$ cat config.mk
export PLATFORM = ihp-sg13g2
export DESIGN_NAME = matmul_mem_sequencer_flat
export DESIGN_NICKNAME = d
export VERILOG_FILES = /design/src/rtl/matmul_mem_sequencer_if.sv /design/src/rtl/matmul_mem_sequencer.sv /design/src/flat_wrapper.sv
export SDC_FILE = /design/constraint.sdc
export NUM_CORES = 1
export LEC_CHECK = 0
export ABC_AREA = 1
export BUFFER_PORTS_ARGS = -buffer_cell sg13g2_buf_2
export CAP_MARGIN = 20
export CORE_MARGIN = 20
export CORE_UTILIZATION = 40
export CTS_CLUSTER_DIAMETER = 120
export DETAILED_ROUTE_END_ITERATION = 10
export PLACE_DENSITY = 0.62
export SLEW_MARGIN = 30
export SYNTH_ARGS = -nofsm -noshare
export SYNTH_HDL_FRONTEND = slang
export SYNTH_SLANG_ARGS = --single-unit
$ cat constraint.sdc
create_clock -name clk -period 10.9 [get_ports clk]
set_input_delay 1.635 -clock clk [delete_from_list [all_inputs] [get_ports clk]]
set_output_delay 1.635 -clock clk [all_outputs]
set_load 0.05 [all_outputs]
$ cat src/rtl/matmul_mem_sequencer_if.sv
// Memory-port and control bundle between matmul_mem_sequencer and its environment.
// master: sequencer side (drives busy/done and the memory strobes, address, write data).
// slave : core/memory side (drives start and the combinational read data).
//   start     - one-cycle run request
//   busy      - sequencer owns the memory port
//   done      - one-cycle completion pulse
//   memread   - read strobe
//   memwrite  - write strobe
//   address   - byte address
//   mem_wdata - write data (memory data_in)
//   mem_rdata - read data (memory data_out), valid in the same cycle as address
interface matmul_mem_sequencer_if #(
  parameter int unsigned ADDR_W = 17,
  parameter int unsigned DATA_W = 32
);
  logic              start;
  logic              busy;
  logic              done;
  logic              memread;
  logic              memwrite;
  logic [ADDR_W-1:0] address;
  logic [DATA_W-1:0] mem_wdata;
  logic [DATA_W-1:0] mem_rdata;

  modport master (
    input  start, mem_rdata,
    output busy, done, memread, memwrite, address, mem_wdata
  );

  modport slave (
    output start, mem_rdata,
    input  busy, done, memread, memwrite, address, mem_wdata
  );
endinterface

$ cat src/rtl/matmul_mem_sequencer.sv
// Sequences the data memory to compute C = A x B for NxN matrices of DATA_W-bit words.
// A is read from A_BASE, B from B_BASE, C is written to C_BASE (row-major, 4-byte stride).
// Per C element: N x (RD_A, RD_B) multiply-accumulate pairs followed by one WR.
// Ports:
//   clk   - rising-edge clock
//   reset - synchronous active-high reset, priority over everything
//   bus   - matmul_mem_sequencer_if.master (start/busy/done + memory port)
// All bus outputs are registered; they are loaded with the decode of the state being
// entered so that address/strobes line up with the cycle the state is active.
module matmul_mem_sequencer #(
  parameter int unsigned       N      = 3,
  parameter int unsigned       ADDR_W = 17,
  parameter int unsigned       DATA_W = 32,
  parameter logic [ADDR_W-1:0] A_BASE = 17'h00200,
  parameter logic [ADDR_W-1:0] B_BASE = 17'h00300,
  parameter logic [ADDR_W-1:0] C_BASE = 17'h00100
) (
  input  logic                    clk,
  input  logic                    reset,
  matmul_mem_sequencer_if.master  bus
);

  localparam int unsigned CNT_W = (N > 1) ? $clog2(N) : 1;
  localparam logic [CNT_W-1:0] LAST = CNT_W'(N - 1);

  typedef enum logic [2:0] {
    IDLE,
    RD_A,
    RD_B,
    WR,
    DONE
  } state_t;

  state_t            state;
  logic [CNT_W-1:0]  i;
  logic [CNT_W-1:0]  j;
  logic [CNT_W-1:0]  k;
  logic [DATA_W-1:0] a_reg;
  logic [DATA_W-1:0] acc;
  logic [DATA_W-1:0] acc_sum;

  // Byte address of element (row, col) of an NxN row-major matrix at base.
  function automatic logic [ADDR_W-1:0] elem_addr(input logic [ADDR_W-1:0] base,
                                                  input logic [CNT_W-1:0]  row,
                                                  input logic [CNT_W-1:0]  col);
    return base + ADDR_W'((N * 32'(row) + 32'(col)) * 32'd4);
  endfunction

  // Multiply-accumulate; keeps the low DATA_W bits (modulo wrap).
  assign acc_sum = acc + a_reg * bus.mem_rdata;

  // FSM, counters, datapath and registered memory-port outputs.
  always_ff @(posedge clk) begin
    if (reset) begin
      state         <= IDLE;
      i             <= '0;
      j             <= '0;
      k             <= '0;
      a_reg         <= '0;
      acc           <= '0;
      bus.busy      <= 1'b0;
      bus.done      <= 1'b0;
      bus.memread   <= 1'b0;
      bus.memwrite  <= 1'b0;
      bus.address   <= '0;
      bus.mem_wdata <= '0;
    end else begin
      bus.done      <= 1'b0;
      bus.memread   <= 1'b0;
      bus.memwrite  <= 1'b0;
      bus.address   <= '0;
      bus.mem_wdata <= '0;

      case (state)
        IDLE: begin
          if (bus.start) begin
            state       <= RD_A;
            i           <= '0;
            j           <= '0;
            k           <= '0;
            acc         <= '0;
            bus.busy    <= 1'b1;
            bus.memread <= 1'b1;
            bus.address <= elem_addr(A_BASE, '0, '0);
          end
        end

        RD_A: begin
          a_reg       <= bus.mem_rdata;
          state       <= RD_B;
          bus.memread <= 1'b1;
          bus.address <= elem_addr(B_BASE, k, j);
        end

        RD_B: begin
          acc <= acc_sum;
          if (k != LAST) begin
            k           <= k + CNT_W'(1);
            state       <= RD_A;
            bus.memread <= 1'b1;
            bus.address <= elem_addr(A_BASE, i, k + CNT_W'(1));
          end else begin
            // Write data is the fully accumulated sum, taken straight from the adder.
            k             <= '0;
            state         <= WR;
            bus.memwrite  <= 1'b1;
            bus.address   <= elem_addr(C_BASE, i, j);
            bus.mem_wdata <= acc_sum;
          end
        end

        WR: begin
          acc <= '0;
          if (i == LAST && j == LAST) begin
            j        <= '0;
            state    <= DONE;
            bus.done <= 1'b1;
          end else if (j != LAST) begin
            j           <= j + CNT_W'(1);
            state       <= RD_A;
            bus.memread <= 1'b1;
            bus.address <= elem_addr(A_BASE, i, '0);
          end else begin
            j           <= '0;
            i           <= i + CNT_W'(1);
            state       <= RD_A;
            bus.memread <= 1'b1;
            bus.address <= elem_addr(A_BASE, i + CNT_W'(1), '0);
          end
        end

        DONE: begin
          state    <= IDLE;
          bus.busy <= 1'b0;
        end

        default: begin
          state    <= IDLE;
          bus.busy <= 1'b0;
        end
      endcase
    end
  end

endmodule

$ cat src/flat_wrapper.sv
// flat-port wrapper written by rule: the top's interface ports become plain ports
module matmul_mem_sequencer_flat 
#(
  parameter int unsigned       N      = 3,
  parameter int unsigned       ADDR_W = 17,
  parameter int unsigned       DATA_W = 32,
  parameter logic [ADDR_W-1:0] A_BASE = 17'h00200,
  parameter logic [ADDR_W-1:0] B_BASE = 17'h00300,
  parameter logic [ADDR_W-1:0] C_BASE = 17'h00100
)
  (clk, reset, bus_start, bus_mem_rdata, bus_busy, bus_done, bus_memread, bus_memwrite, bus_address, bus_mem_wdata);
  matmul_mem_sequencer_if #(.ADDR_W(ADDR_W), .DATA_W(DATA_W)) bus_i ();
  input  logic clk;
  input  logic reset;
  input wire logic [$bits(bus_i.start)-1:0] bus_start;
  input wire logic [$bits(bus_i.mem_rdata)-1:0] bus_mem_rdata;
  output wire logic [$bits(bus_i.busy)-1:0] bus_busy;
  output wire logic [$bits(bus_i.done)-1:0] bus_done;
  output wire logic [$bits(bus_i.memread)-1:0] bus_memread;
  output wire logic [$bits(bus_i.memwrite)-1:0] bus_memwrite;
  output wire logic [$bits(bus_i.address)-1:0] bus_address;
  output wire logic [$bits(bus_i.mem_wdata)-1:0] bus_mem_wdata;
  assign bus_i.start = bus_start;
  assign bus_i.mem_rdata = bus_mem_rdata;
  assign bus_busy = bus_i.busy;
  assign bus_done = bus_i.done;
  assign bus_memread = bus_i.memread;
  assign bus_memwrite = bus_i.memwrite;
  assign bus_address = bus_i.address;
  assign bus_mem_wdata = bus_i.mem_wdata;
  matmul_mem_sequencer #(.N(N), .ADDR_W(ADDR_W), .DATA_W(DATA_W), .A_BASE(A_BASE), .B_BASE(B_BASE), .C_BASE(C_BASE)) u_core (.clk(clk), .reset(reset), .bus(bus_i));
endmodule
==> impl_metrics.csv, run 1 <==
group,metric,value,unit
power,combPwrFrac,0.680,
clock_tree,numCtsBuffers,49,
synthesis,netlist_area,45100,µm²
global_route,antenna_found_initial,0,
finish,drive_gt1_frac,0.0683,
floorplanning,core,112000,µm²
sta,slew_headroom,0.827,
routing,drt_iter0_drc,975,
synthesis,ys_seq_area_frac,0.124,
synthesis,yosysWarningCount,1,
worst_setup_path,arrival,5.64,ns
floorplanning,start_util,0.404,
worst_setup_path,r2r_slack,6.27,ns
synthesis,synth_ff_type,"dfrbpq_1",
clock_tree,clkSinkCount,114,
placed_design,port_buffers,76,
sta,fmax,0.183,GHz
floorplanning,n_tap_cell,0,
finish,syn_to_final_growth,3.77,%
routing,drt_first_pass_iters,5,
worst_setup_path,crit_path_end_kind,"flop",
power,p_sw_frac,0.447,
placed_design,dp_hpwl,81.2,mm
sta,min_period,5.48,ns
placed_design,gp_congestion,0.471,
sta,drv_slew,0,
global_route,grt_use_total,0.0859,
power,p_sw,2.14,mW
clock_tree,cts_max_path_buffers,3,
clock_tree,cts_tree,"done",
power,power.density,102,nW/µm²
worst_setup_path,required,11.06,ns
sta,worst_pin_slew,0.435,ns
finish,mostFrequentLayoutCells,"nand2_1, inv_1, xnor2_1",
floorplanning,die_y,376,µm
worst_setup_path,rr_worst_depth,30,
sta,setup_tns,0,ns
finish,final_common_cell,"nand2_1",
floorplanning,dieArea,141000,µm²
hold_path,min_path_cells,2,
sta,drv_fanout,1,
floorplanning,die_w,376,µm
global_route,grt_max_degree,17,
sta,grt_setup_unrepaired,"false",
hold_path,hold_class,"flop to flop",
sta,hold_viol,0,
outcome,outcome,"complete, but fails checks",
routing,routed_wl,94.5,mm
clock_tree,clk_pin_slew,0.02,ns
worst_setup_path,r2r-end,"u_core.acc[31]",
clock_tree,htree_levels,5,
hold_path,worstHoldStart,"u_core.bus.busy",
clock_tree,ctsResizeCount,0,
sta,finalCritPeriodShare,0.502,
finish,layout.nets,4427,
power,pwr-share-seq,0.135,
worst_setup_path,path_class,"input pin to flop",
routing,detail-route-antenna-nets,0,
synthesis,synthCells,4192,
worst_setup_path,start_kind,"input pin",
clock_tree,cts_setup_buffers,0,
global_route,grt_first_pass_wirelength,147,mm
finish,n_fill_cell,7416,
synthesis,ys_ff_latch,114,
routing,post-route-drc-count,0,
worst_setup_path,r2r-start,"u_core.a_reg[0]",
routing,vias,24400,
floorplanning,row_count,88,
routing,detail_route.wl_per_cell,21.5,µm
power,p_leak,4190,nW
worst_setup_path,critPathBufInv,5,
worst_setup_path,crit_fanout,8,
synthesis,synth_cell_types,33,
sta,skew,0.0314,ns
clock_tree,cts_root_buf,"buf_16",
synthesis,syn_avg_cell_area,10.8,µm²
worst_setup_path,critical-path-top-delay-family,"XOR/XNOR gates",
worst_setup_path,slowest_delay,0.24,ns
outcome,failed_checks,"max-fanout violations",
global_route,grt-ovfl-total,0,
clock_tree,clock_latency,0.31,ns
global_route,grt_pass1_vias,23700,
floorplanning,ioPinCount,88,
power,peakVddDrop,12.9,mV
worst_setup_path,crit_top_cell,"xor2_1",
power,p_int,2.65,mW
clock_tree,cts-hold-fix-buffers,0,
power,design_power_total,4.79,mW
hold_path,hold_path_end,"u_core.bus.busy",
sta,setup_viol,0,
finish,diodes,0,
worst_setup_path,crit_path_top_delay_cell,"buf_1",
routing,viasPerCell,5.53,
flow_run,cap_violations,0,
power,clockPowerShare,0.185,
area by class of cell:
cell class	instances	area (µm²)	area share
Inverter	461	2540	0.0543
Clock inverter	14	76.2	0.00163
Multi-Input combinational cell	3412	33700	0.720
Timing Repair Buffer	229	1800	0.0384
Tie cell	125	907	0.0194
Sequential cell	114	5580	0.119
Clock buffer	49	2220	0.0475
power by group through the flow:
stage | clock, mW | combinational [mW] | sequential, mW
after floorplan | 0 | 2.78 | 0.632
final | 0.888 | 3.26 | 0.645
after global routing | 0.920 | 3.63 | 0.651
after CTS | 0.895 | 3.27 | 0.647
after global placement | 0 | 3.22 | 0.650
after detailed placement | 0 | 3.26 | 0.651
worst reg2reg max path, delay by kind of cell (launching register included):
kind                      cells  stage delay (ns)
and+or+nand+nor              10             0.77
DFF                           1             0.44
buffers and inverters         5             0.97
xor gates and xnor gates     13             2.09
AOI/OAI and AO/OA             2             0.22
through the flow:
stage	hold slack, ns	utilization	cells	setup slack (ns)	cell area (µm²)
after floorplan	0.279	-	4315	5.94	46000
after global placement	0.289	0.399	4341	5.19	44500
after detailed placement	0.293	0.399	4341	5.17	44500
after CTS	0.299	0.420	4404	5.48	46800
after global routing	0.330	0.420	4404	4.96	46800
final	0.295	0.420	4404	5.42	46800
metal layers:
metal	up-vias	wire [µm]	global-route usage
Metal5	-	0	0
Metal1	13200	-	-
Metal3	456	39500	0.134
Metal2	10700	51700	0.215
Metal4	0	3330	0.00181
cell usage after synthesis (13+ instances only):
| cell type | n | area share |
|---|---|---|
| a21o_1 | 53 | 0.015 |
| a21oi_1 | 362 | 0.073 |
| a22oi_1 | 32 | 0.0077 |
| and2_1 | 67 | 0.013 |
| buf_1 | 70 | 0.011 |
| buf_16 | 19 | 0.019 |
| buf_2 | 33 | 0.0066 |
| buf_4 | 32 | 0.010 |
| buf_8 | 49 | 0.026 |
| dfrbpq_1 | 114 | 0.12 |
| inv_1 | 446 | 0.054 |
| inv_2 | 13 | 0.0021 |
| nand2_1 | 979 | 0.16 |
| nand2_2 | 125 | 0.030 |
| nand2b_1 | 145 | 0.029 |
| nand2b_2 | 13 | 0.0042 |
| nand3_1 | 176 | 0.035 |
| nor2_1 | 342 | 0.055 |
| nor2b_1 | 81 | 0.016 |
| o21ai_1 | 166 | 0.033 |
| xnor2_1 | 451 | 0.15 |
| xor2_1 | 367 | 0.12 |
how the worst max path moves through the flow:
stage	slack, ns	cells past startpoint	end	startpoint
2_1_floorplan	5.94	33	u_core.acc[31]	bus_mem_rdata[16]
3_3_place_gp	5.19	34	u_core.acc[31]	bus_mem_rdata[1]
3_5_place_dp	5.17	34	u_core.acc[31]	bus_mem_rdata[1]
4_1_cts	5.48	34	u_core.acc[31]	bus_mem_rdata[1]
5_1_grt	4.96	41	u_core.acc[31]	bus_mem_rdata[6]
6_report	5.42	33	u_core.acc[31]	bus_mem_rdata[9]
logic make-up after synthesis:
kind of cell | Yosys count | share of synthesized area
AO/OA/AOI/OAI | 623 | 0.132
XOR/XNOR | 818 | 0.263
buffers and inverters | 664 | 0.129
flip-flops | 114 | 0.124
other | 2 | 0.000322
AND/OR/NAND/NOR | 1971 | 0.352
Power figures use the tool's default switching activity.
==> run 2: changes to the inputs <==
==> constraint.sdc (replaced) <==
create_clock -name clk -period 5.31 [get_ports clk]
set_input_delay 0.7965 -clock clk [delete_from_list [all_inputs] [get_ports clk]]
set_output_delay 0.7965 -clock clk [all_outputs]
set_load 0.05 [all_outputs]
==> run 2 against run 1 <==
Effect of this change:
- the run still ends with max-fanout violations unresolved
- clock skew fell by 0.0061 ns
- sequential share of layout area barely moved
- clock power rose by 100%
==> impl_metrics.csv, run 2 (synthesis gave the netlist of run 1 again) <==
group,metric,value,unit
worst_setup_path,arrival,4.81,ns
finish,drive_gt1_frac,0.0706,
routing,routed_wl,95.2,mm
sta,min_period,4.65,ns
finish,mostFrequentLayoutCells,"nand2_1, inv_1, xnor2_1",
global_route,grt-ovfl-total,0,
sta,grt_setup_unrepaired,"false",
floorplanning,die_y,376,µm
worst_setup_path,crit_path_end_kind,"flop",
power,peakVddDrop,18.3,mV
clock_tree,ctsResizeCount,0,
sta,drv_fanout,1,
clock_tree,cts_max_path_buffers,3,
floorplanning,ioPinCount,88,
routing,viasPerCell,5.50,
worst_setup_path,required,5.47,ns
finish,diodes,0,
clock_tree,numCtsBuffers,49,
floorplanning,dieArea,141000,µm²
global_route,grt_use_total,0.0861,
floorplanning,start_util,0.404,
worst_setup_path,start_kind,"input pin",
routing,post-route-drc-count,0,
routing,detail-route-antenna-nets,0,
floorplanning,core,112000,µm²
finish,final_common_cell,"nand2_1",
outcome,outcome,"complete, but fails checks",
clock_tree,clock_latency,0.31,ns
sta,setup_viol,0,
sta,slew_headroom,0.815,
clock_tree,htree_levels,5,
floorplanning,n_tap_cell,0,
power,power.density,209,nW/µm²
placed_design,dpl_worst_slack,0.395,ns
worst_setup_path,crit_top_cell,"xor2_1",
sta,worst_slack,0.663,ns
sta,worst_pin_slew,0.463,ns
routing,drt_iter0_drc,995,
power,p_leak,4190,nW
clock_tree,cts_setup_buffers,0,
placed_design,gp_congestion,0.466,
sta,finalCritPeriodShare,0.875,
routing,drt_first_pass_iters,5,
worst_setup_path,crit_path_top_delay_cell,"buf_1",
routing,detail_route.wl_per_cell,21.6,µm
placed_design,dp_hpwl,81.9,mm
sta,setup_tns,0,ns
clock_tree,clk_pin_slew,0.02,ns
clock_tree,clkSinkCount,114,
global_route,grt_pass1_vias,23500,
global_route,grt_first_pass_wirelength,148,mm
flow_run,cap_violations,0,
finish,syn_to_final_growth,3.86,%
outcome,failed_checks,"max-fanout violations",
clock_tree,cts_tree,"done",
floorplanning,row_count,88,
sta,drv_slew,0,
worst_setup_path,path_class,"input pin to flop",
floorplanning,die_w,376,µm
clock_tree,cts-hold-fix-buffers,0,
finish,layout.nets,4430,
global_route,grt_max_degree,17,
global_route,antenna_found_initial,0,
routing,vias,24200,
worst_setup_path,critical-path-top-delay-family,"XOR/XNOR gates",
sta,hold_viol,0,
worst_setup_path,critPathBufInv,3,
sta,skew,0.0253,ns
sta,fmax,0.215,GHz
placed_design,port_buffers,76,
worst_setup_path,slowest_delay,0.25,ns
worst_setup_path,crit_fanout,8,
clock_tree,cts_root_buf,"buf_16",
hold_path,hold_class,"flop to flop",
==> run 2: final timing paths <==
check / start / to / slack, ns / cells after the start
max reg2reg: u_core.a_reg[3] / u_core.acc[31] / 0.81 / 35
max: bus_mem_rdata[7] / u_core.acc[31] / 0.66 / 33
min reg2reg: u_core.bus.busy / u_core.bus.busy / 0.30 / 2
min: u_core.bus.busy / u_core.bus.busy / 0.30 / 2
==> run 2: power breakdown <==
part | switching, mW | total [mW] | internal, mW
Sequential | 0.0690 | 1.33 | 1.26
Clock | 0.470 | 1.82 | 1.34
Combinational | 3.83 | 6.65 | 2.83
==> run 2: metrics by stage <==
stage                     total power, mW  instances  hold slack (ns)  instance area (µm²)   util
after global placement               7.90       4344            0.287                44600  0.399
after CTS                            9.81       4407            0.301                46900  0.420
after detailed placement             7.97       4344            0.294                44600  0.399
final                                9.80       4407            0.295                46900  0.420
after floorplan                      6.99       4315            0.279                46000      -
after global routing                 10.6       4407            0.315                46900  0.420
==> run 2: layout make-up <==
type                    count  area [µm²]
tie cells                 125         907
repair buffers            232        1840
flip-flops and latches    114        5580
multi-input cells        3412       33700
fillers                  7443       64700
inverters                 461        2540
clock buffers              49        2220
clock inverters            14        76.2
==> run 2: per-layer routing <==
layer   track usage  wire, µm  up-vias
Metal3        0.133     39100      437
Metal2        0.219     52800    10500
Metal4      0.00104      3240        0
Metal5            0         0        -
Metal1            -         -    13300
==> run 2: tightest hold or removal path: cells and delay by family (launching register included) <==
| family | cells | cell delay, ns |
|---|---|---|
| AO/OA/AOI/OAI | 1 | 0.05 |
| buffers and inverters | 1 | 0.03 |
| flip-flops | 1 | 0.17 |
==> run 3: changes to the inputs <==
--- a/config.mk
+++ b/config.mk
@@ -12,7 +12,7 @@
 export CORE_UTILIZATION = 40
 export CTS_CLUSTER_DIAMETER = 120
 export DETAILED_ROUTE_END_ITERATION = 10
-export PLACE_DENSITY = 0.62
+export PLACE_DENSITY = 0.55
 export SLEW_MARGIN = 30
 export SYNTH_ARGS = -nofsm -noshare
 export SYNTH_HDL_FRONTEND = slang
==> run 3 against run 2 <==
Effect of this change:
- the run still ends with max-fanout violations unresolved
- sequential power is essentially flat
- clock power is essentially flat
- sequential cell count is the same
==> impl_metrics.csv, run 3 (synthesis gave the netlist of run 1 again) <==
group,metric,value,unit
finish,syn_to_final_growth,4.03,%
finish,drive_gt1_frac,0.0718,
clock_tree,cts_max_path_buffers,3,
sta,hold_viol,0,
floorplanning,core,112000,µm²
global_route,grt_pass1_vias,23800,
sta,grt_setup_unrepaired,"false",
global_route,grt_first_pass_wirelength,153,mm
clock_tree,clock_latency,0.30,ns
floorplanning,row_count,88,
sta,finalCritPeriodShare,0.875,
sta,setup_tns,0,ns
routing,detail_route.wl_per_cell,22.5,µm
global_route,antenna_found_initial,0,
routing,metal3_length,41.3,mm
finish,final_common_cell,"nand2_1",
routing,post-route-drc-count,0,
floorplanning,die_w,376,µm
clock_tree,clk_pin_slew,0.02,ns
sta,worst_pin_slew,0.595,ns
power,p_sw,4.43,mW
finish,mostFrequentLayoutCells,"nand2_1, inv_1, xnor2_1",
power,peakVddDrop,23.0,mV
placed_design,dp_hpwl,86.1,mm
worst_setup_path,start_kind,"input pin",
clock_tree,htree_levels,5,
clock_tree,cts_tree,"done",
worst_setup_path,slowest_delay,0.25,ns
sta,drv_slew,0,
power,pwr-share-seq,0.135,
sta,setup_viol,0,
routing,detail-route-antenna-nets,0,
clock_tree,cts_setup_buffers,0,
power,combPwrFrac,0.682,
worst_setup_path,crit_fanout,8,
global_route,grt_max_degree,17,
sta,min_period,4.64,ns
power,clockPowerShare,0.183,
worst_setup_path,required,5.48,ns
placed_design,port_buffers,76,
outcome,outcome,"complete, but fails checks",
sta,slew_headroom,0.763,
power,p_sw_frac,0.449,
worst_setup_path,crit_path_top_delay_cell,"buf_1",
finish,instances_no_fill,4413,
clock_tree,cts-hold-fix-buffers,0,
finish,layout.nets,4436,
routing,viasPerCell,5.49,
placed_design,placed_cells,4350,
sta,drv_fanout,1,
routing,drt_iter0_drc,893,
routing,wl_metal2,55.0,mm
power,power.density,210,nW/µm²
hold_path,hold_class,"flop to flop",
flow_run,cap_violations,0,
routing,drt_first_pass_iters,5,
finish,diodes,0,
worst_setup_path,arrival,4.81,ns
power,p_int,5.44,mW
sta,fmax,0.215,GHz
floorplanning,dieArea,141000,µm²
outcome,failed_checks,"max-fanout violations",
worst_setup_path,crit_path_end_kind,"flop",
floorplanning,n_tap_cell,0,
floorplanning,start_util,0.404,
worst_setup_path,crit_top_cell,"xor2_1",
routing,routed_wl,99.2,mm
routing,vias,24200,
clock_tree,numCtsBuffers,49,
power,p_leak,4180,nW
clock_tree,clkSinkCount,114,
clock_tree,ctsResizeCount,0,
sta,skew,0.00617,ns
routing,dr_wl_metal4,2.87,mm
global_route,grt_use_total,0.0903,
global_route,grt-ovfl-total,0,
floorplanning,ioPinCount,88,
placed_design,gp_congestion,0.466,
worst_setup_path,path_class,"input pin to flop",
floorplanning,die_y,376,µm
clock_tree,cts_root_buf,"buf_16",
## run 3: critical path, delay by kind of cell
family / cells / cell delay, ns
AO/OA/AOI/OAI: 2 / 0.22
AND/OR/NAND/NOR: 14 / 1.10
XOR/XNOR: 14 / 2.14
buffers and inverters: 3 / 0.55
## run 3: path summary, 6_finish.rpt
path / slack (ns) / cells after the start / to / from
max reg2reg: 0.70 / 36 / u_core.acc[31] / u_core.a_reg[6]
min reg2reg: 0.30 / 2 / u_core.acc[0] / u_core.acc[0]
min: 0.30 / 2 / u_core.acc[0] / u_core.acc[0]
max: 0.67 / 33 / u_core.acc[31] / bus_mem_rdata[7]
## run 3: layer usage
metal / part of all wire / track usage
Metal4: 0.029 / 0.00157
Metal3: 0.42 / 0.142
Metal2: 0.55 / 0.227
Metal5: 0 / 0
## run 3: cell type report
cell class	instances	area (µm²)
Clock buffer	49	2220
Clock inverter	14	76.2
Fill cell	7449	64700
Inverter	461	2540
Multi-Input combinational cell	3412	33700
Sequential cell	114	5580
Tie cell	125	907
Timing Repair Buffer	238	1920
## run 3: power by group through the flow
stage / clock (mW) / combinational, mW / sequential (mW)
after floorplan: 0 / 5.70 / 1.30
after global placement: 0 / 6.67 / 1.34
after detailed placement: 0 / 6.74 / 1.34
after CTS: 1.82 / 6.75 / 1.34
after global routing: 1.87 / 7.51 / 1.34
final: 1.80 / 6.74 / 1.33
## run 3: metrics by stage
stage / total power, mW / hold WS [ns] / cell area, µm² / setup WS (ns) / utilization
4_1_cts: 9.91 / 0.303 / 46900 / 0.638 / 0.421
3_5_place_dp: 8.08 / 0.297 / 44600 / 0.378 / 0.400
6_report: 9.87 / 0.302 / 46900 / 0.665 / 0.421
3_3_place_gp: 8.01 / 0.293 / 44600 / 0.453 / 0.400
5_1_grt: 10.7 / 0.316 / 46900 / 0.202 / 0.421
2_1_floorplan: 6.99 / 0.279 / 46000 / 1.19 / -
